The PDK used here is IHP SG13G2 with a modified .lib file: the timing, capacitance and power values were changed, while the .lef, .gds and wire RC files are unchanged. All results below are for the modified .lib, and differ from what the original PDK gives.

$ cat config.mk
export PLATFORM = ihp-sg13g2
export DESIGN_NAME = morse_number_sequencer
export DESIGN_NICKNAME = d
export VERILOG_FILES = /design/src/rtl/morse_number_sequencer.sv
export SDC_FILE = /design/constraint.sdc
export NUM_CORES = 1
export LEC_CHECK = 0
export BUFFER_PORTS_ARGS = -buffer_cell sg13g2_buf_2
export CAP_MARGIN = 40
export CORE_MARGIN = 22
export CORE_UTILIZATION = 52
export CTS_CLUSTER_DIAMETER = 120
export DETAILED_ROUTE_END_ITERATION = 8
export LIB_FILES = /design/modified/sg13g2_stdcell_typ_1p20V_25C.lib
export PLACE_DENSITY_LB_ADDON = 0.1
export SETUP_SLACK_MARGIN = 0.05
export SLEW_MARGIN = 20
export SYNTH_ARGS = -nofsm -noshare
export SYNTH_HDL_FRONTEND = slang
export SYNTH_SLANG_ARGS = --single-unit
$ cat constraint.sdc
create_clock -name clk -period 2.4 [get_ports clk]
set_input_delay 0 -clock clk [delete_from_list [all_inputs] [get_ports clk]]
set_output_delay 0 -clock clk [all_outputs]
set_load 0.005 [all_outputs]
$ cat src/rtl/morse_number_sequencer.sv
// Target-number generator for the Morse game.
// A free-running LFSR supplies candidates. Each draw rejects values that are
// above the selected range or that repeat the previous accepted number.
// After MAX_TRIES rejected candidates the draw falls back to 0.
// The result is offered with a valid/ack handshake, and acknowledged rounds
// are counted in a saturating counter.
module morse_number_sequencer #(
   parameter int               WIDTH     = 4,
   parameter int               EASY_MAX  = 9,
   parameter int               HARD_MAX  = 14,
   parameter logic [WIDTH-1:0] TAPS      = 4'b1100,
   parameter logic [WIDTH-1:0] SEED      = 4'b0001,
   parameter int               MAX_TRIES = 8
) (
   input  logic             clk,
   input  logic             rst,
   input  logic             next_req,
   input  logic             hard_mode,
   input  logic             ack,
   output logic [WIDTH-1:0] number,
   output logic             number_valid,
   output logic             busy,
   output logic             fallback,
   output logic [7:0]       round_cnt
);

   // An all-zero seed would lock the LFSR up, so it is forced to 1.
   localparam logic [WIDTH-1:0] SEED_EFF = (SEED == '0) ? WIDTH'(1) : SEED;
   localparam logic [WIDTH-1:0] EASY_LIM = WIDTH'(EASY_MAX);
   localparam logic [WIDTH-1:0] HARD_LIM = WIDTH'(HARD_MAX);
   localparam int               TRY_W    = (MAX_TRIES > 1) ? $clog2(MAX_TRIES) : 1;
   localparam logic [TRY_W-1:0] LAST_TRY = TRY_W'(MAX_TRIES - 1);

   typedef enum logic [1:0] {
      IDLE,
      DRAW,
      PRESENT
   } state_t;

   state_t           state;
   logic [WIDTH-1:0] lfsr;
   logic [WIDTH-1:0] max_lim;
   logic [WIDTH-1:0] prev;
   logic             prev_valid;
   logic [TRY_W-1:0] try_cnt;
   logic             accept;

   // A candidate is the LFSR value before its update on this edge.
   assign accept = (lfsr <= max_lim) && !(prev_valid && (lfsr == prev));

   // The LFSR advances on every cycle in every state, so the phase at which a
   // draw begins depends on how long the game sat idle.
   always_ff @(posedge clk or posedge rst) begin
      if (rst) begin
         lfsr <= SEED_EFF;
      end else begin
         lfsr <= {lfsr[WIDTH-2:0], ^(lfsr & TAPS)};
      end
   end

   // Round FSM: IDLE -> DRAW -> PRESENT -> IDLE, with all outputs registered.
   always_ff @(posedge clk or posedge rst) begin
      if (rst) begin
         state        <= IDLE;
         number       <= '0;
         number_valid <= 1'b0;
         busy         <= 1'b0;
         fallback     <= 1'b0;
         round_cnt    <= 8'd0;
         max_lim      <= '0;
         prev         <= '0;
         prev_valid   <= 1'b0;
         try_cnt      <= '0;
      end else begin
         case (state)
            IDLE: begin
               if (next_req) begin
                  max_lim <= hard_mode ? HARD_LIM : EASY_LIM;
                  try_cnt <= '0;
                  busy    <= 1'b1;
                  state   <= DRAW;
               end
            end
            DRAW: begin
               if (accept) begin
                  number       <= lfsr;
                  prev         <= lfsr;
                  prev_valid   <= 1'b1;
                  fallback     <= 1'b0;
                  busy         <= 1'b0;
                  number_valid <= 1'b1;
                  state        <= PRESENT;
               end else if (try_cnt == LAST_TRY) begin
                  // The fallback value does not become the new "previous"
                  // number, and it is exempt from the no-repeat rule.
                  number       <= '0;
                  fallback     <= 1'b1;
                  busy         <= 1'b0;
                  number_valid <= 1'b1;
                  state        <= PRESENT;
               end else begin
                  try_cnt <= try_cnt + 1'b1;
               end
            end
            PRESENT: begin
               // next_req is deliberately ignored here; requests count only in IDLE.
               if (ack) begin
                  number_valid <= 1'b0;
                  fallback     <= 1'b0;
                  if (round_cnt != 8'hFF) begin
                     round_cnt <= round_cnt + 8'd1;
                  end
                  state <= IDLE;
               end
            end
            default: begin
               state <= IDLE;
            end
         endcase
      end
   end

endmodule

$ cat ihp-sg13g2_excerpts/config.mk
# From ihp-sg13g2/config.mk (excerpt)
# A value set with ?= is a default, which the design's own settings replace.
export DONT_USE_CELLS += \
sg13g2_lgcp_1 \
sg13g2_sighold \
sg13g2_slgcp_1 \
sg13g2_dfrbp_2
export IO_PLACER_V ?= Metal2
export IO_PLACER_H ?= Metal3
export CORE_MARGIN ?= 17.5
export PLACE_DENSITY ?= 0.65
export MIN_ROUTING_LAYER    ?= Metal2
export MAX_ROUTING_LAYER    ?= Metal5
$ cat ihp-sg13g2_excerpts/tech.lef
# From ihp-sg13g2/lef/sg13g2_tech.lef (excerpt)
LAYER Metal1
  TYPE ROUTING ;
  DIRECTION HORIZONTAL ;
  PITCH 0.42 ;
  WIDTH 0.16 ;
END Metal1
LAYER Metal2
  TYPE ROUTING ;
  DIRECTION VERTICAL ;
  PITCH 0.48 ;
  WIDTH 0.20 ;
END Metal2
LAYER Metal3
  TYPE ROUTING ;
  DIRECTION HORIZONTAL ;
  PITCH 0.42 ;
  WIDTH 0.20 ;
END Metal3
LAYER Metal4
  TYPE ROUTING ;
  DIRECTION VERTICAL ;
  PITCH 0.48 ;
  WIDTH 0.20 ;
END Metal4
LAYER Metal5
  TYPE ROUTING ;
  DIRECTION HORIZONTAL ;
  PITCH 0.42 ;
  WIDTH 0.20 ;
END Metal5
# From ihp-sg13g2/lef/sg13g2_stdcell.lef (excerpt)
SITE CoreSite
  CLASS CORE ;
  SIZE 0.48 BY 3.78 ;
END CoreSite
$ cat ihp-sg13g2_excerpts/setRC.tcl
# From ihp-sg13g2/setRC.tcl (excerpt)
# Resistance in kohm and capacitance in pF, per um of wire. Final timing uses extracted values instead.
set_layer_rc -layer Metal2 -resistance 2.53519E-03 -capacitance 1.69121E-04
set_layer_rc -layer Metal3 -resistance 1.54329E-03 -capacitance 1.82832E-04
set_layer_rc -layer Metal4 -resistance 6.31424E-04 -capacitance 1.66454E-04
set_layer_rc -layer Metal5 -resistance 6.84051E-04 -capacitance 8.57431E-05
set_wire_rc -signal -resistance 2.07259E-03 -capacitance 1.73072E-04
set_wire_rc -clock -resistance 2.48603E-03 -capacitance 1.44812E-04
$ cat ihp-sg13g2_excerpts/modified/cells.lib
/* Modified .lib (not the original IHP SG13G2 values) */
/* An excerpt, not the whole library; the values are the modified ones that the flow read. Cells:
   for some kinds of gate, the type with the most instances after synthesis of the first run. Some
   cells of the worst setup path after layout of the first run are included. Delay tables are given
   for some arcs of that path, cut to the rows and columns near its slews and loads. Where several
   tables fit an arc's edges, the slowest sets its delay; tables that set no delay on this path are
   left out. Further tables are examples, with their first few index points only. Everything else is
   left out. */
/* /design/modified/sg13g2_stdcell_typ_1p20V_25C.lib (modified) */
library (sg13g2_stdcell_typ_1p20V_25C) {
  delay_model : table_lookup;
  capacitive_load_unit (1,pf);
  leakage_power_unit : "1pW";
  time_unit : "1ns";
  voltage_unit : "1V";
  input_threshold_pct_fall : 50;
  input_threshold_pct_rise : 50;
  nom_voltage : 1.2;
  output_threshold_pct_fall : 50;
  output_threshold_pct_rise : 50;
  slew_lower_threshold_pct_fall : 20;
  slew_lower_threshold_pct_rise : 20;
  slew_upper_threshold_pct_fall : 80;
  slew_upper_threshold_pct_rise : 80;
  power_lut_template (POWER_7x7ds1) {
    variable_1 : input_transition_time;
    variable_2 : total_output_net_capacitance;
  }
  lu_table_template (TIMING_DELAY_7x7ds1) {
    variable_1 : input_net_transition;
    variable_2 : total_output_net_capacitance;
  }
  power_lut_template (passive_POWER_7x1ds1) {
    variable_1 : input_transition_time;
  }
  cell (sg13g2_a21oi_1) {
    area : 9.072;
    cell_leakage_power : 80.1339;
    pin (Y) {
      direction : "output";
      function : "!((A1*A2)+B1)";
      max_capacitance : 0.3;
      timing () {
        related_pin : "A1";
        timing_sense : negative_unate;
        timing_type : combinational;
        cell_rise (TIMING_DELAY_7x7ds1) {
          index_1 ("0.0186, 0.0966");
          index_2 ("0.001, 0.0234, 0.039");
          values ( \
            "0.0328371, 0.125092, 0.188115", \
            "0.0508535, 0.147813, 0.211133" \
          );
        }
      }
    }
    pin (A1) {
      direction : "input";
      capacitance : 0.0029235;
    }
    pin (A2) {
      direction : "input";
      capacitance : 0.00295801;
    }
    pin (B1) {
      direction : "input";
      capacitance : 0.00279194;
    }
  }
  cell (sg13g2_and2_1) {
    area : 9.072;
    cell_leakage_power : 63.3006;
    pin (X) {
      direction : "output";
      function : "(A*B)";
      max_capacitance : 0.3;
      timing () {
        related_pin : "A";
        timing_sense : positive_unate;
        timing_type : combinational;
        cell_rise (TIMING_DELAY_7x7ds1) {
          index_1 ("0.0186, 0.0966, 0.174");
          index_2 ("0.001, 0.0234, 0.039");
          values ( \
            "0.0669605, 0.136433, 0.180573", \
            "0.0994721, 0.169927, 0.213991", \
            "0.120807, 0.192097, 0.236388" \
          );
        }
      }
    }
    pin (A) {
      direction : "input";
      capacitance : 0.00256799;
    }
    pin (B) {
      direction : "input";
      capacitance : 0.00256148;
    }
  }
  cell (sg13g2_buf_1) {
    area : 7.2576;
    cell_leakage_power : 59.5712;
    pin (X) {
      direction : "output";
      function : "A";
      max_capacitance : 0.3;
      timing () {
        related_pin : "A";
        timing_sense : positive_unate;
        timing_type : combinational;
        cell_rise (TIMING_DELAY_7x7ds1) {
          index_1 ("0.0186, 0.0966, 0.174");
          index_2 ("0.001, 0.0234");
          values ( \
            "0.057156, 0.132612", \
            "0.0954204, 0.171612", \
            "0.119356, 0.196396" \
          );
        }
      }
    }
    pin (A) {
      direction : "input";
      capacitance : 0.00278397;
    }
  }
  cell (sg13g2_dfrbpq_1) {
    area : 48.9888;
    cell_leakage_power : 331.835;
    pin (Q) {
      direction : "output";
      function : "IQ";
      max_capacitance : 0.3;
      timing () {
        related_pin : "CLK";
        timing_sense : non_unate;
        timing_type : rising_edge;
        cell_fall (TIMING_DELAY_7x7ds1) {
          index_1 ("0.0186, 0.0966");
          index_2 ("0.0234, 0.039, 0.0648");
          values ( \
            "0.217483, 0.25348, 0.312893", \
            "0.256727, 0.292867, 0.352249" \
          );
        }
      }
    }
    pin (CLK) {
      direction : "input";
      capacitance : 0.0034344;
      internal_power () {
        rise_power (passive_POWER_7x1ds1) {
          index_1 ("0.0186, 0.0966, 0.174");
          values ( \
            "0.0201052, 0.0194021, 0.0194502" \
          );
        }
      }
    }
    pin (D) {
      direction : "input";
      capacitance : 0.00176033;
    }
    pin (RESET_B) {
      direction : "input";
      capacitance : 0.00630746;
    }
    ff (IQ,IQN) {
      clear : "RESET_B'";
      clocked_on : "CLK";
      next_state : "D";
    }
  }
  cell (sg13g2_inv_1) {
    area : 5.4432;
    cell_leakage_power : 51.6626;
    pin (Y) {
      direction : "output";
      function : "!(A)";
      max_capacitance : 0.3;
      timing () {
        related_pin : "A";
        timing_sense : negative_unate;
        timing_type : combinational;
        cell_rise (TIMING_DELAY_7x7ds1) {
          index_1 ("0.0186, 0.0966");
          index_2 ("0.001, 0.0234, 0.039");
          values ( \
            "0.0213873, 0.0882928, 0.133262", \
            "0.0414267, 0.132474, 0.179236" \
          );
        }
      }
    }
    pin (A) {
      direction : "input";
      capacitance : 0.0029248;
    }
  }
  cell (sg13g2_mux2_1) {
    area : 18.144;
    cell_leakage_power : 169.974;
    pin (X) {
      direction : "output";
      function : "(!S*A0)+(S*A1)";
      max_capacitance : 0.3;
      timing () {
        related_pin : "S";
        timing_sense : negative_unate;
        timing_type : combinational;
        when : "(A0 * !A1)";
        cell_rise (TIMING_DELAY_7x7ds1) {
          index_1 ("0.174, 0.3294, 0.6408");
          index_2 ("0.001, 0.0234");
          values ( \
            "0.191617, 0.269949", \
            "0.224834, 0.303238", \
            "0.270766, 0.349439" \
          );
        }
      }
      internal_power () {
        related_pin : "S";
        rise_power (POWER_7x7ds1) {
          index_1 ("0.0186, 0.0966, 0.174");
          index_2 ("0.001, 0.0234, 0.039");
          values ( \
            "0.0141598, 0.0147535, 0.0147964", \
            "0.0140173, 0.0145809, 0.014672", \
            "0.0139686, 0.0144218, 0.0145179" \
          );
        }
      }
    }
    pin (A0) {
      direction : "input";
      capacitance : 0.00361472;
    }
    pin (A1) {
      direction : "input";
      capacitance : 0.00374999;
    }
    pin (S) {
      direction : "input";
      capacitance : 0.0065654;
    }
  }
  cell (sg13g2_nand3_1) {
    area : 9.072;
    pin (Y) {
      direction : "output";
      function : "!(A*B*C)";
      max_capacitance : 0.3;
      timing () {
        related_pin : "A";
        timing_sense : negative_unate;
        timing_type : combinational;
        cell_fall (TIMING_DELAY_7x7ds1) {
          index_1 ("0.3294, 0.6408, 1.263");
          index_2 ("0.0234, 0.039, 0.0648");
          values ( \
            "0.261414, 0.349544, 0.483722", \
            "0.337419, 0.4429, 0.59517", \
            "0.446807, 0.581554, 0.769318" \
          );
        }
      }
    }
    pin (A) {
      direction : "input";
      capacitance : 0.00383009;
    }
    pin (B) {
      direction : "input";
      capacitance : 0.00400262;
    }
    pin (C) {
      direction : "input";
      capacitance : 0.0039623;
    }
  }
  cell (sg13g2_nand4_1) {
    area : 10.8864;
    cell_leakage_power : 82.4146;
    pin (Y) {
      direction : "output";
      function : "!(A*B*C*D)";
      max_capacitance : 0.3;
    }
    pin (A) {
      direction : "input";
      capacitance : 0.00381847;
    }
    pin (B) {
      direction : "input";
      capacitance : 0.00400375;
    }
    pin (C) {
      direction : "input";
      capacitance : 0.00402866;
    }
    pin (D) {
      direction : "input";
      capacitance : 0.00398912;
    }
  }
  cell (sg13g2_nor2_1) {
    area : 7.2576;
    cell_leakage_power : 36.4863;
    pin (Y) {
      direction : "output";
      function : "!(A+B)";
      max_capacitance : 0.3;
      timing () {
        related_pin : "A";
        timing_sense : negative_unate;
        timing_type : combinational;
        cell_rise (TIMING_DELAY_7x7ds1) {
          index_1 ("0.0186, 0.0966, 0.174");
          index_2 ("0.001, 0.0234, 0.039");
          values ( \
            "0.0314609, 0.129688, 0.197022", \
            "0.049208, 0.15303, 0.220591", \
            "0.058851, 0.173397, 0.241819" \
          );
        }
      }
    }
    pin (A) {
      direction : "input";
      capacitance : 0.00370963;
    }
    pin (B) {
      direction : "input";
      capacitance : 0.00356125;
    }
  }
  cell (sg13g2_o21ai_1) {
    area : 9.072;
    cell_leakage_power : 62.0536;
    pin (Y) {
      direction : "output";
      function : "!((A1+A2)*B1)";
      max_capacitance : 0.3;
      timing () {
        related_pin : "A2";
        timing_sense : negative_unate;
        timing_type : combinational;
        cell_fall (TIMING_DELAY_7x7ds1) {
          index_1 ("0.0186, 0.0966");
          index_2 ("0.001, 0.0234");
          values ( \
            "0.0448275, 0.152387", \
            "0.0713248, 0.192365" \
          );
        }
      }
    }
    pin (A1) {
      direction : "input";
      capacitance : 0.00485503;
    }
    pin (A2) {
      direction : "input";
      capacitance : 0.00481046;
    }
    pin (B1) {
      direction : "input";
      capacitance : 0.00462187;
    }
  }
  cell (sg13g2_or2_1) {
    area : 9.072;
    cell_leakage_power : 58.5964;
    pin (X) {
      direction : "output";
      function : "(A+B)";
      max_capacitance : 0.3;
      timing () {
        related_pin : "A";
        timing_sense : positive_unate;
        timing_type : combinational;
        cell_rise (TIMING_DELAY_7x7ds1) {
          index_1 ("0.0186, 0.0966, 0.174");
          index_2 ("0.001, 0.0234");
          values ( \
            "0.054112, 0.117447", \
            "0.0897892, 0.153627", \
            "0.112797, 0.177469" \
          );
        }
      }
    }
    pin (A) {
      direction : "input";
      capacitance : 0.00348094;
    }
    pin (B) {
      direction : "input";
      capacitance : 0.00323894;
    }
  }
  cell (sg13g2_xnor2_1) {
    area : 14.5152;
    cell_leakage_power : 109.07;
    pin (Y) {
      direction : "output";
      function : "!(A^B)";
      max_capacitance : 0.3;
      timing () {
        related_pin : "A";
        timing_sense : non_unate;
        timing_type : combinational;
        cell_rise (TIMING_DELAY_7x7ds1) {
          index_1 ("0.0186, 0.0966");
          index_2 ("0.001, 0.0234");
          values ( \
            "0.0603797, 0.206921", \
            "0.090951, 0.242627" \
          );
        }
      }
      internal_power () {
        related_pin : "B";
        rise_power (POWER_7x7ds1) {
          index_1 ("0.0186, 0.0966, 0.174");
          index_2 ("0.001, 0.0234");
          values ( \
            "0.0140002, 0.013942", \
            "0.0134067, 0.0136842", \
            "0.0134166, 0.0137087" \
          );
        }
      }
    }
    pin (A) {
      direction : "input";
      capacitance : 0.00685858;
    }
    pin (B) {
      direction : "input";
      capacitance : 0.00620774;
    }
  }
}
(results with the modified .lib)
* After elaboration in Yosys (flattened, before gate mapping)
Cells that the tools add are included.
Storage, ports and cells: word-level logic and storage cells 62, output and inout bits 15, bits in registers 33
Operators by class: eq/ne operators 10, $add $sub $neg 2, reductions and logical operators 16, $lt $le $gt $ge 1, multiplexer cells 22
Operators with widths (count):
- 2-to-1 mux 3 bit | 4
- AND reduction 3 bit | 4
- adder 8 x 1 -> 8 bit, second input constant | 1
- 2-to-1 mux 2 bit | 4
- 2-to-1 mux 4 bit | 2
- inequality test 2 bit, second input constant | 4
- inequality test 8 bit, second input constant | 1
- 2-to-1 mux 1 bit | 7
- one-hot mux 1 bit (2 select lines) | 3
- one-hot mux 2 bit (3 select lines) | 1
- one-hot mux 3 bit (2 select lines) | 1
- AND reduction 2 bit | 3
- nonzero test 2 bit | 3
- equality test 4 bit | 1
- less-or-equal comparator 4 bit | 1
- AND reduction 4 bit | 1
- parity 4 bit | 1
- adder 3 x 1 -> 3 bit, second input constant | 1
- equality test 3 bit, second input constant | 1
- inequality test 3 bit, second input constant | 1
- equality test 2 x 1 -> 1 bit, second input constant | 1
- equality test 2 bit, second input constant | 1
- logical AND 1 bit | 2
- zero test 2 bit | 1
- zero test 1 bit | 1

* Depth between registers and ports, before layout
Gate-level depths: netlist of the first run.
depth in word-level cells 6, gate-level depth with buffers 6

* Least setup slack after synthesis of the first run
OpenSTA, ideal clock, no wires.
path kind register to register, start point register lfsr[0], end point register prev[1], path buffers 0, stages on the path, launching flop included 6, arrival 1.226 ns, period minus slack after synthesis 1.351 ns, path slack 1.049 ns, path through dfrbpq_1 > or2_2 > o21ai_1 > o21ai_1 > nand3_1 > mux2_1
Between the ends: word-level cells in the longest chain between the ends 5, elaborated cells on any way between the ends 6, classes of those cells order compare (1); eq/ne (1); reduce/logical (4)
RTL lines:
- from (decl) | RTL line 41 | logic [WIDTH-1:0] lfsr;
- from (signal assigned) | RTL line 57 | lfsr <= {lfsr[WIDTH-2:0], ^(lfsr & TAPS)};
- branches (longest 3 deep; another with less-or-equal comparator 4 bit)
- logical AND 1 bit (*) | RTL line 49 | assign accept = (lfsr <= max_lim) && !(prev_valid && (lfsr == prev));
- AND reduction 2 bit (no source line) (*)
- to (signal assigned) | RTL line 87 | prev <= lfsr;
- to (decl) | RTL line 43 | logic [WIDTH-1:0] prev;
Every way passes the cells marked *. A chain may end at the register's enable or synchronous reset.

* Worst setup path in the final report of the first run
start point register lfsr[2], end point register prev[1]
Same word-level chain as after synthesis.

* The excerpt's cells in the synthesized netlist of the first run
Cells by type:
- dfrbpq_1 | count 32, total area 1567.6 µm²
- inv_1 | count 11, total area 59.9 µm²
- nand4_1 | count 8, total area 87.1 µm²
- mux2_1 | count 7, total area 127.0 µm²
- xnor2_1 | count 7, total area 101.6 µm²
- o21ai_1 | count 7, total area 63.5 µm²
- nor2_1 | count 7, total area 50.8 µm²
- a21oi_1 | count 6, total area 54.4 µm²
- nand3_1 | count 5, total area 45.4 µm²
- and2_1 | count 4, total area 36.3 µm²
- buf_1 | count 3, total area 21.8 µm²
- or2_1 | count 2, total area 18.1 µm²
- types not in the excerpt (10) | count 32, total area 328.4 µm²
- all cells | count 131, total area 2561.9 µm²

* Cell delays on the worst setup path of the routed design of the first run
Loads are pin plus wire capacitance. Wire resistance can move a delay away from a plain table lookup.
Start of the path: path kind register to register, launch clock arrival 0.2640 ns
Arcs:
- dfrbpq_1 | arc CLK -> Q, edge in and out rise -> fall, input wire delay 0.0000 ns, slew at the input 0.0442 ns, output load 0.0383 pF, arc delay 0.2644 ns
- nand2_1 | arc B -> Y, edge in and out fall -> rise, input wire delay 0.0005 ns, slew at the input 0.1272 ns, output load 0.0057 pF, arc delay 0.0641 ns
- o21ai_1 | arc A2 -> Y, edge in and out rise -> fall, input wire delay 0.0000 ns, slew at the input 0.0464 ns, output load 0.0123 pF, arc delay 0.1107 ns
- o21ai_1 | arc A1 -> Y, edge in and out fall -> rise, input wire delay 0.0002 ns, slew at the input 0.1004 ns, output load 0.0358 pF, arc delay 0.3911 ns
- nand3_1 | arc A -> Y, edge in and out rise -> fall, input wire delay 0.0002 ns, slew at the input 0.4264 ns, output load 0.0364 pF, arc delay 0.3628 ns
- mux2_1 | arc S -> X, edge in and out fall -> rise, input wire delay 0.0003 ns, slew at the input 0.3113 ns, output load 0.0028 pF, arc delay 0.2272 ns
At the end point: arrival 1.6856 ns, required time 2.5428 ns, path slack 0.8573 ns

(results with the modified .lib)
==> impl_metrics.sql, run 1 <==
INSERT INTO impl_metrics (metric_group, metric, value, unit) VALUES
('power', 'fin_total_pwr', '2.55', 'mW'),
('synth', 'ys.warnings.count', '1', ''),
('routing', 'final_antenna_net_count', '0', ''),
('finish', 'share_of_layout_cells_above_drive_strength_1', '0.176', ''),
('grt', 'grt_max_degree', '9', ''),
('routing', 'vias_per_cell', '6.03', ''),
('clock_network', 'clock_tree.htree_level_count', '3', ''),
('synth', 'yosys_register_bits', '32', ''),
('clock_network', 'cts_post_setup_buffers_inserted', '0', ''),
('die', 'coreArea', '0.00477', 'mm²'),
('synth', 'synth_cell_type_count', '22', ''),
('die', 'fp-row-count', '18', ''),
('setup_path', 'critPathSlowestCell', 'sg13g2_o21ai_1', ''),
('synth', 'post_synth_instance_area', '0.00256', 'mm²'),
('clock_network', 'cts-buffers-inserted', '9', ''),
('timing', 'timing.final.setup_violations', '0', ''),
('power', 'ir_worst_vdd', '3.91', 'mV'),
('routing', 'post_drt_wl_per_cell', '23.2', 'µm'),
('timing', 'finalCriticalPeriod', '1.54', 'ns'),
('finish', 'antennaDiodeCount', '0', ''),
('clock_network', 'cts-resized-gates', '0', ''),
('timing', 'max_freq', '648', 'MHz'),
('setup_path', 'critPathLaunchType', 'flop', ''),
('grt', 'grt.total_usage', '0.0476', ''),
('finish', 'layout.cells.most_common', 'sg13g2_dfrbpq_1', ''),
('synth', 'syn-instance-count', '131', ''),
('routing', 'initialDrtViolationCount', '68', ''),
('routing', 'vias', '995', ''),
('timing', 'worst_slew_margin_rel', '0.830', ''),
('grt', 'grt_antenna_before_repair', '0', ''),
('timing', 'final_number_of_hold_violating_endpoints', '0', ''),
('clock_network', 'clock_latency_of_the_later_clocked_register_in_the_worst_skew_pair', '0.27', 'ns'),
('die', 'floorplan.die.width', '114', 'µm'),
('setup_path', 'cp-startpoint', 'lfsr[2]', ''),
('place', 'port_buffer_count', '19', ''),
('routing', 'dr.pass1.iters', '4', ''),
('setup_path', 'cp.arrival', '1.69', 'ns'),
('finish', 'layout_common_cells', '32 x sg13g2_dfrbpq_1, 19 x sg13g2_buf_2, 11 x sg13g2_inv_1', ''),
('grt', 'grt_overflow', '0', ''),
('flow_run', 'max_cap_viol_count', '0', ''),
('timing', 'unrepaired_setup_endpoints_after_global_routing', 'no', ''),
('timing', 'slew_viol_final', '0', ''),
('clock_network', 'cts_root_buf', 'sg13g2_buf_4', ''),
('synth', 'syn_avg_cell_area', '19.6', 'µm²'),
('die', 'initial_utilization', '0.537', ''),
('setup_path', 'critPathMaxFanout', '8', ''),
('clock_network', 'clock_sinks', '32', ''),
('finish', 'num-fill-cells', '251', ''),
('clock_network', 'cts_buffer_depth', '2', ''),
('die', 'io_pins', '20', ''),
('place', 'postPlaceCellArea', '0.00276', 'mm²'),
('finish', 'area_growth', '14.6', '%'),
('timing', 'finClkSkew', '0.00280', 'ns'),
('setup_path', 'critical_path_required', '2.54', 'ns'),
('routing', 'drt-total-wl', '3820', 'µm'),
('setup_path', 'largest_stage_delay_on_the_critical_path', '0.39', 'ns'),
('die', 'nWellTaps', '0', ''),
('timing', 'worstMarginPinSlew', '0.426', 'ns'),
('place', 'dp_hpwl', '2950', 'µm'),
('synth', 'ys_seq_area_frac', '0.612', ''),
('setup_path', 'timing_worst_setup_path_type', 'flop to flop', ''),
('synth', 'synth_nets', '136', ''),
('clock_network', 'cts_tree', 'built', ''),
('clock_network', 'quantity_of_hold_fixing_buffers_added_after_cts', '3', ''),
('setup_path', 'critical_path_capture_point_type', 'flop', ''),
('routing', 'drc', '0', ''),
('worst_hold_path', 'min-delay-path-class', 'input pin to async pin', ''),
('power', 'p_leak', '77.4', 'nW'),
('clock_network', 'clk_pin_slew', '0.05', 'ns'),
('setup_path', 'worstPathCellList', 'nand2_1, o21ai_1, o21ai_1, nand3_1, mux2_1', ''),
('finish', 'num-nets-final', '172', ''),
('timing', 'drv_fanout', '0', ''),
('die', 'die_area', '0.0130', 'mm²'),
('grt', 'number_of_global_route_vias_before_repair', '1033', ''),
('finish', 'post_route_cell_area', '0.00294', 'mm²'),
('timing', 'final_critical_path_share_of_the_clock_period', '0.643', ''),
('setup_path', 'regToRegStartpoint', 'lfsr[2]', ''),
('place', 'finalWeightedCongestion', '0.482', ''),
('run_status', 'run_status', 'finished clean', ''),
('setup_path', 'crit_path_frequent_cell', 'sg13g2_o21ai_1', ''),
('finish', 'final_util', '0.616', ''),
('die', 'dieHeight', '114', 'µm'),
('timing', 'fin_setup_tns', '0', 'ns'),
('grt', 'grt_pass1_wl', '6290', 'µm'),
('power', 'power-per-cell-area', '868', 'mW/mm²');
## power by group
| part | switching [mW] | internal (mW) | total [mW] |
|---|---|---|---|
| registers | 0.0780 | 1.70 | 1.78 |
| logic | 0.162 | 0.260 | 0.422 |
| clock network | 0.132 | 0.217 | 0.350 |
| total | 0.372 | 2.18 | 2.55 |
## layer usage
layer / GRT usage / share of wire / wire (µm) / vias to the layer above
Metal3: 0.0826 / 0.48 / 1850 / 10
Metal4: 0.00115 / 0.013 / 49 / 0
Metal5: 0 / 0 / 0 / -
Metal2: 0.110 / 0.50 / 1920 / 446
Metal1: - / - / - / 539
## final cells by class
class / instances / area [µm²] / area share
timing repair buffer: 28 / 265 / 0.0902
clock buffer: 9 / 131 / 0.0445
inverter: 11 / 59.9 / 0.0204
multi-input combinational: 85 / 913 / 0.311
sequential: 32 / 1570 / 0.534
## Yosys cell counts
master / instances / area share
sg13g2_a21o_1: 4 / 0.020
sg13g2_a21oi_1: 6 / 0.021
sg13g2_a22oi_1: 1 / 0.0042
sg13g2_and2_1: 4 / 0.014
sg13g2_and3_1: 2 / 0.0099
sg13g2_and4_1: 1 / 0.0057
sg13g2_buf_1: 3 / 0.0085
sg13g2_dfrbpq_1: 32 / 0.61
sg13g2_inv_1: 11 / 0.023
sg13g2_mux2_1: 7 / 0.050
sg13g2_nand2_1: 8 / 0.023
sg13g2_nand2b_1: 4 / 0.014
sg13g2_nand3_1: 5 / 0.018
sg13g2_nand4_1: 8 / 0.034
sg13g2_nor2_1: 7 / 0.020
sg13g2_nor2b_1: 4 / 0.014
sg13g2_nor3_1: 3 / 0.011
sg13g2_o21ai_1: 7 / 0.025
sg13g2_or2_1: 2 / 0.0071
sg13g2_or2_2: 1 / 0.0042
sg13g2_xnor2_1: 7 / 0.040
sg13g2_xor2_1: 4 / 0.023
## path summary, 6_finish.rpt
check / cells after the start / slack [ns] / to
worst max-delay path: 5 / 0.86 / prev[1]
worst min-delay path: 2 / 0.04 / state[1]
worst max register to register: 5 / 0.86 / prev[1]
worst min register to register: 2 / 0.29 / max_lim[0]
max in group asynchronous: 4 / 1.67 / prev[1]
min in group clk: 3 / 0.29 / max_lim[0]
## cells by family (layout without fill, tap and decap cells)
kind of cell / after synthesis / after routing / synth area share
and+or+nand+nor: 49 / 49 / 0.174
DFF: 32 / 32 / 0.612
AOI/OAI and AO/OA: 18 / 18 / 0.0701
buffers and inverters: 14 / 48 / 0.0319
xor gates and xnor gates: 11 / 11 / 0.0623
muxes: 7 / 7 / 0.0496
## per-stage QoR
step                      setup WS [ns]  std cells  hold WS [ns]
after detailed placement          0.875        153         0.143
after global placement            0.950        153         0.139
after floorplan                    1.05        131        0.0623
final                             0.857        165        0.0406
after CTS                         0.866        165        0.0358
after global routing              0.708        165        0.0177
## critical path, delay by kind of cell, from the launching register on
family	cells	cell delay [ns]
multiplexers	1	0.23
flip-flops	1	0.26
AND/OR/NAND/NOR	2	0.42
AO/OA/AOI/OAI	2	0.50
## flip-flops by register name, indices dropped and copies added, names as in the netlist
register	count
busy	1
fallback	1
lfsr	4
max_lim	3
number	4
number_valid	1
prev	4
prev_valid	1
round_cnt	8
state	2
try_cnt	3
Note: power is estimated with default switching activity, not from simulation.
==> run 2, diff against run 1 <==
==> constraint.sdc (replaced) <==
create_clock -name clk -period 1.5 [get_ports clk]
set_input_delay 0 -clock clk [delete_from_list [all_inputs] [get_ports clk]]
set_output_delay 0 -clock clk [all_outputs]
set_load 0.005 [all_outputs]
(results with the modified .lib)
==> impl_metrics.sql, run 2 (synthesis gave the netlist of run 1 again) <==
INSERT INTO impl_metrics (metric_group, metric, value, unit) VALUES
('setup_path', 'cp.arrival', '1.44', 'ns'),
('power', 'power-per-cell-area', '1390', 'mW/mm²'),
('routing', 'vias_per_cell', '5.92', ''),
('routing', 'metal4_wirelength', '63', 'µm'),
('die', 'initial_utilization', '0.537', ''),
('grt', 'grt_max_degree', '9', ''),
('routing', 'final_antenna_net_count', '0', ''),
('worst_hold_path', 'startpoint_of_the_worst_hold_path', 'next_req', ''),
('routing', 'dr.pass1.iters', '4', ''),
('worst_hold_path', 'min_delay_path_depth', '4', ''),
('grt', 'grt.total_usage', '0.0485', ''),
('finish', 'antennaDiodeCount', '0', ''),
('clock_network', 'clock_tree.htree_level_count', '3', ''),
('timing', 'fin_setup_tns', '0', 'ns'),
('setup_path', 'critPathMaxFanout', '7', ''),
('clock_network', 'cts-resized-gates', '0', ''),
('timing', 'finClkSkew', '0.00373', 'ns'),
('grt', 'grt_overflow', '0', ''),
('die', 'nWellTaps', '0', ''),
('routing', 'post_drt_wl_per_cell', '24.1', 'µm'),
('setup_path', 'cp-startpoint', 'lfsr[2]', ''),
('routing', 'vias', '994', ''),
('setup_path', 'worstRegToRegCells', '6', ''),
('timing', 'worstMarginPinSlew', '0.384', 'ns'),
('setup_path', 'critical_path_capture_point_type', 'flop', ''),
('routing', 'wire_length_on_metal2', '2120', 'µm'),
('die', 'dieHeight', '114', 'µm'),
('run_status', 'run_status', 'finished clean', ''),
('power', 'p_leak', '76.8', 'nW'),
('timing', 'timing.final.setup_violations', '0', ''),
('place', 'finalWeightedCongestion', '0.481', ''),
('finish', 'largest-register', 'round_cnt', ''),
('routing', 'drc', '0', ''),
('timing', 'worst_slack_setup_final', '0.205', 'ns'),
('die', 'coreArea', '0.00477', 'mm²'),
('grt', 'number_of_global_route_vias_before_repair', '1061', ''),
('timing', 'final_critical_path_share_of_the_clock_period', '0.864', ''),
('clock_network', 'cts_tree', 'built', ''),
('timing', 'drv_fanout', '0', ''),
('die', 'fp-row-count', '18', ''),
('finish', 'layout.cells.most_common', 'sg13g2_dfrbpq_1', ''),
('place', 'place_ws', '0.160', 'ns'),
('grt', 'grt_antenna_before_repair', '0', ''),
('die', 'die_area', '0.0130', 'mm²'),
('setup_path', 'critPathLaunchType', 'flop', ''),
('setup_path', 'timing_worst_setup_path_type', 'flop to flop', ''),
('finish', 'final_util', '0.620', ''),
('clock_network', 'clock_latency_of_the_later_clocked_register_in_the_worst_skew_pair', '0.27', 'ns'),
('power', 'ir_worst_vdd', '9.75', 'mV'),
('clock_network', 'cts_buffer_depth', '2', ''),
('place', 'dp_hpwl', '3120', 'µm'),
('die', 'io_pins', '20', ''),
('setup_path', 'critical_path_required', '1.64', 'ns'),
('clock_network', 'cts_root_buf', 'sg13g2_buf_4', ''),
('flow_run', 'max_cap_viol_count', '0', ''),
('finish', 'multi_input_gate_area_in_the_final_layout', '913', 'µm²'),
('place', 'port_buffer_count', '19', ''),
('clock_network', 'cts-buffers-inserted', '9', ''),
('timing', 'worst_slew_margin_rel', '0.847', ''),
('routing', 'wl_metal3', '1870', 'µm'),
('finish', 'area.sequential', '0.00157', 'mm²'),
('finish', 'post_route_cell_area', '0.00296', 'mm²'),
('finish', 'layout_common_cells', '32 x sg13g2_dfrbpq_1, 19 x sg13g2_buf_2, 11 x sg13g2_inv_1', ''),
('timing', 'unrepaired_setup_endpoints_after_global_routing', 'no', ''),
('timing', 'finalCriticalPeriod', '1.30', 'ns'),
('clock_network', 'clk_pin_slew', '0.04', 'ns'),
('worst_hold_path', 'min-delay-path-class', 'input pin to flop', ''),
('timing', 'final_number_of_hold_violating_endpoints', '0', ''),
('finish', 'area_growth', '15.4', '%'),
('clock_network', 'clock_sinks', '32', ''),
('setup_path', 'regToRegStartpoint', 'lfsr[2]', ''),
('power', 'fin_total_pwr', '4.12', 'mW'),
('place', 'postPlaceCellArea', '0.00278', 'mm²'),
('grt', 'grt_pass1_wl', '6460', 'µm'),
('finish', 'share_of_layout_cells_above_drive_strength_1', '0.179', ''),
('routing', 'initialDrtViolationCount', '48', ''),
('die', 'floorplan.die.width', '114', 'µm'),
('finish', 'largest_register_ffs', '8', ''),
('routing', 'drt-total-wl', '4060', 'µm'),
('timing', 'max_freq', '772', 'MHz'),
('finish', 'num-fill-cells', '246', ''),
('finish', 'num-nets-final', '175', ''),
('timing', 'slew_viol_final', '0', '');
-- run 2: changes by cell type in the layout (fill, tap and decap cells not counted) --
| cell | change |
|---|---|
| sg13g2_buf_1 | +3 |
| sg13g2_dlygate4sd3_1 | -1 |
| sg13g2_buf_4 | +1 |
-- run 2: metrics by stage --
stage | cells | hold slack [ns]
floorplan | 131 | 0.0623
global placement | 156 | 0.143
detailed placement | 156 | 0.147
CTS | 167 | 0.0162
global route | 168 | 0.0311
finish | 168 | 0.0225
-- run 2: cell type report --
type / instances / share of cell area
clock buffers: 9 / 0.0442
repair buffers: 31 / 0.0964
flip-flops and latches: 32 / 0.530
multi-input cells: 85 / 0.309
inverters: 11 / 0.0203
-- run 2: worst paths after layout --
| path | to | slack, ns |
|---|---|---|
| max | prev[0] | 0.20 |
| min | busy | 0.02 |
| max reg2reg | prev[0] | 0.20 |
| min reg2reg | max_lim[0] | 0.30 |
| max in group asynchronous | round_cnt[7] | 0.99 |
| min in group asynchronous | try_cnt[1] | 0.12 |
-- run 2: critical path, cell delays in order, from the launching register on --
cell and delay (ns):
sg13g2_dfrbpq_1 0.30, sg13g2_nand2_1 0.08, sg13g2_o21ai_1 0.17, sg13g2_o21ai_1 0.21
sg13g2_nand3_1 0.08, sg13g2_buf_4 0.14, sg13g2_mux2_1 0.19
-- run 2: power breakdown --
group / switching (mW) / internal [mW]
sequential: 0.135 / 2.72
combinational: 0.271 / 0.435
clock: 0.210 / 0.348
-- run 2: timing repair --
| item | CTS | global route |
|---|---|---|
| hold endpoints to repair | 5 | 0 |
| setup buffers | 0 | 1 |
| setup endpoints to repair | 0 | 4 |
| hold buffers | 2 | 0 |
-- run 2: metal layers --
metal   share of wire  global-route usage
Metal4          0.016                   0
Metal3           0.46              0.0818
Metal2           0.52               0.117
Metal5              0                   0
==> run 3, diff against run 2 <==
--- a/config.mk
+++ b/config.mk
@@ -12,7 +12,7 @@
 export CTS_CLUSTER_DIAMETER = 120
 export DETAILED_ROUTE_END_ITERATION = 8
 export LIB_FILES = /design/modified/sg13g2_stdcell_typ_1p20V_25C.lib
-export PLACE_DENSITY_LB_ADDON = 0.1
+export PLACE_DENSITY = 0.73
 export SETUP_SLACK_MARGIN = 0.05
 export SLEW_MARGIN = 20
 export SYNTH_ARGS = -nofsm -noshare
(results with the modified .lib)
==> impl_metrics.sql, run 3 (synthesis gave the netlist of run 1 again) <==
INSERT INTO impl_metrics (metric_group, metric, value, unit) VALUES
('run_status', 'run_status', 'finished clean', ''),
('die', 'fp-row-count', '18', ''),
('finish', 'area_growth', '16.1', '%'),
('setup_path', 'worstPathCellList', 'nand2_1, o21ai_1, o21ai_1, nand3_1, buf_4, mux2_1', ''),
('power', 'power.clock.fraction', '0.137', ''),
('routing', 'post_drt_wl_per_cell', '24.1', 'µm'),
('power', 'netSwitchingPower', '609', 'µW'),
('finish', 'post_route_cell_area', '0.00297', 'mm²'),
('finish', 'area.sequential', '0.00157', 'mm²'),
('finish', 'multi_input_gate_area_in_the_final_layout', '913', 'µm²'),
('timing', 'final_critical_path_share_of_the_clock_period', '0.858', ''),
('setup_path', 'cp-startpoint', 'lfsr[2]', ''),
('setup_path', 'critPathMaxFanout', '7', ''),
('setup_path', 'regToRegStartpoint', 'lfsr[2]', ''),
('clock_network', 'cts_tree', 'built', ''),
('setup_path', 'largest_stage_delay_on_the_critical_path', '0.30', 'ns'),
('finish', 'largest_register_ffs', '8', ''),
('setup_path', 'critical_path_required', '1.64', 'ns'),
('routing', 'final_antenna_net_count', '0', ''),
('setup_path', 'critPathSlowestCell', 'sg13g2_dfrbpq_1', ''),
('setup_path', 'crit-reg2reg-capture', 'prev[3]', ''),
('grt', 'grt_max_degree', '9', ''),
('finish', 'layout.cells.most_common', 'sg13g2_dfrbpq_1', ''),
('die', 'coreArea', '0.00477', 'mm²'),
('finish', 'antennaDiodeCount', '0', ''),
('place', 'port_buffer_count', '19', ''),
('routing', 'initialDrtViolationCount', '52', ''),
('place', 'postPlaceCellArea', '0.00278', 'mm²'),
('die', 'io_pins', '20', ''),
('grt', 'number_of_global_route_vias_before_repair', '1090', ''),
('clock_network', 'cts_root_buf', 'sg13g2_buf_4', ''),
('timing', 'drv_fanout', '0', ''),
('clock_network', 'cts_buffer_depth', '2', ''),
('clock_network', 'clock_latency_of_the_later_clocked_register_in_the_worst_skew_pair', '0.26', 'ns'),
('routing', 'vias_per_cell', '6.18', ''),
('die', 'die_area', '0.0130', 'mm²'),
('place', 'finalWeightedCongestion', '0.474', ''),
('grt', 'grt_pass1_wl', '6620', 'µm'),
('clock_network', 'clk_pin_slew', '0.05', 'ns'),
('timing', 'worst_slew_margin_rel', '0.859', ''),
('power', 'p_leak', '76.4', 'nW'),
('finish', 'layout_common_cells', '32 x sg13g2_dfrbpq_1, 20 x sg13g2_buf_2, 11 x sg13g2_inv_1', ''),
('flow_run', 'max_cap_viol_count', '0', ''),
('timing', 'finClkSkew', '0.00478', 'ns'),
('place', 'dp_hpwl', '3040', 'µm'),
('setup_path', 'worstRegToRegCells', '6', ''),
('timing', 'max_freq', '777', 'MHz'),
('setup_path', 'timing_worst_setup_path_type', 'flop to flop', ''),
('grt', 'grt.total_usage', '0.0486', ''),
('setup_path', 'crit_path_frequent_cell', 'sg13g2_o21ai_1', ''),
('timing', 'worstMarginPinSlew', '0.354', 'ns'),
('setup_path', 'endpoint', 'prev[3]', ''),
('power', 'sequentialPowerShare', '0.691', ''),
('finish', 'share_of_layout_cells_above_drive_strength_1', '0.183', ''),
('timing', 'timing.final.setup_violations', '0', ''),
('power', 'p_int', '3.51', 'mW'),
('setup_path', 'critPathLaunchType', 'flop', ''),
('finish', 'largest-register', 'round_cnt', ''),
('timing', 'fin_setup_tns', '0', 'ns'),
('routing', 'drc', '0', ''),
('finish', 'num-nets-final', '176', ''),
('setup_path', 'path_buf_inv', '1', ''),
('grt', 'grt_antenna_before_repair', '0', ''),
('power', 'power.switching_fraction', '0.148', ''),
('setup_path', 'critical_path_cell_count', '6', ''),
('routing', 'vias', '1044', ''),
('die', 'initial_utilization', '0.537', ''),
('setup_path', 'cp.arrival', '1.43', 'ns'),
('setup_path', 'cpLargestDelayFamily', 'compound AO/OA/AOI/OAI gates', ''),
('setup_path', 'reg2reg_setup_slack', '0.21', 'ns'),
('timing', 'finalCriticalPeriod', '1.29', 'ns'),
('power', 'ir_worst_vdd', '9.92', 'mV'),
('timing', 'final_number_of_hold_violating_endpoints', '0', ''),
('worst_hold_path', 'min-delay-path-class', 'input pin to async pin', ''),
('timing', 'unrepaired_setup_endpoints_after_global_routing', 'no', ''),
('setup_path', 'critical_path_capture_point_type', 'flop', ''),
('clock_network', 'clock_tree.htree_level_count', '3', ''),
('power', 'combPwrFrac', '0.172', ''),
('die', 'nWellTaps', '0', ''),
('grt', 'grt_overflow', '0', ''),
('finish', 'num-fill-cells', '245', ''),
('power', 'power-per-cell-area', '1380', 'mW/mm²'),
('routing', 'dr.pass1.iters', '4', ''),
('routing', 'drt-total-wl', '4070', 'µm'),
('clock_network', 'clock_sinks', '32', ''),
('die', 'floorplan.die.width', '114', 'µm'),
('die', 'dieHeight', '114', 'µm'),
('clock_network', 'cts-buffers-inserted', '9', ''),
('timing', 'slew_viol_final', '0', '');
-- run 3: what timing repair did --
item                       4_1_cts  5_1_grt
setup endpoints to repair        0        4
hold buffers                     2        1
hold endpoints to repair         5        1
gates resized for setup          0        0
setup buffers                    0        1
-- run 3: worst min path at each step --
stage | cells after the start | slack (ns) | to | startpoint
3_5_place_dp | 2 | 0.14 | max_lim[0] | hard_mode
4_1_cts | 4 | 0.004 | busy | next_req
5_1_grt | 2 | 0.09 | try_cnt[0] | rst
3_3_place_gp | 2 | 0.14 | max_lim[0] | hard_mode
2_1_floorplan | 1 | 0.06 | max_lim[0] | hard_mode
6_report | 2 | 0.09 | try_cnt[1] | rst
-- run 3: cell type report --
type	instances	area share
multi-input combinational	85	0.307
sequential	32	0.527
timing repair buffer	32	0.102
inverter	11	0.0201
clock buffer	9	0.0439
-- run 3: power by group through the flow --
stage | combinational [mW] | sequential [mW] | clock (mW)
final | 0.706 | 2.84 | 0.565
after global routing | 0.772 | 2.87 | 0.608
after CTS | 0.693 | 2.85 | 0.579
after detailed placement | 0.681 | 2.87 | 0
after global placement | 0.670 | 2.87 | 0
after floorplan | 0.466 | 2.85 | 0
-- run 3: routing by layer --
metal / share of wire / track usage / vias to the layer above / routed length (µm)
Metal1: - / - / 548 / -
Metal2: 0.53 / 0.128 / 484 / 2140
Metal3: 0.45 / 0.0738 / 12 / 1840
Metal4: 0.020 / 0 / 0 / 80
Metal5: 0 / 0 / - / 0
-- run 3: metrics by stage --
step / util / hold WS [ns] / std cells / setup WS [ns] / power [mW]
5_1_grt: 0.624 / 0.0851 / 169 / 0.0981 / 4.25
4_1_cts: 0.617 / 0.00387 / 167 / 0.165 / 4.12
3_5_place_dp: 0.583 / 0.144 / 156 / 0.190 / 3.56
2_1_floorplan: - / 0.0623 / 131 / 0.149 / 3.32
6_report: 0.624 / 0.0890 / 169 / 0.213 / 4.12
3_3_place_gp: 0.583 / 0.140 / 156 / 0.221 / 3.54
-- run 3: worst register-to-register path: stages, from the launching register on --
cell             delay (ns)
sg13g2_dfrbpq_1        0.30
sg13g2_nand2_1         0.08
sg13g2_o21ai_1         0.18
sg13g2_o21ai_1         0.22
sg13g2_nand3_1         0.08
sg13g2_buf_4           0.14
sg13g2_mux2_1          0.18
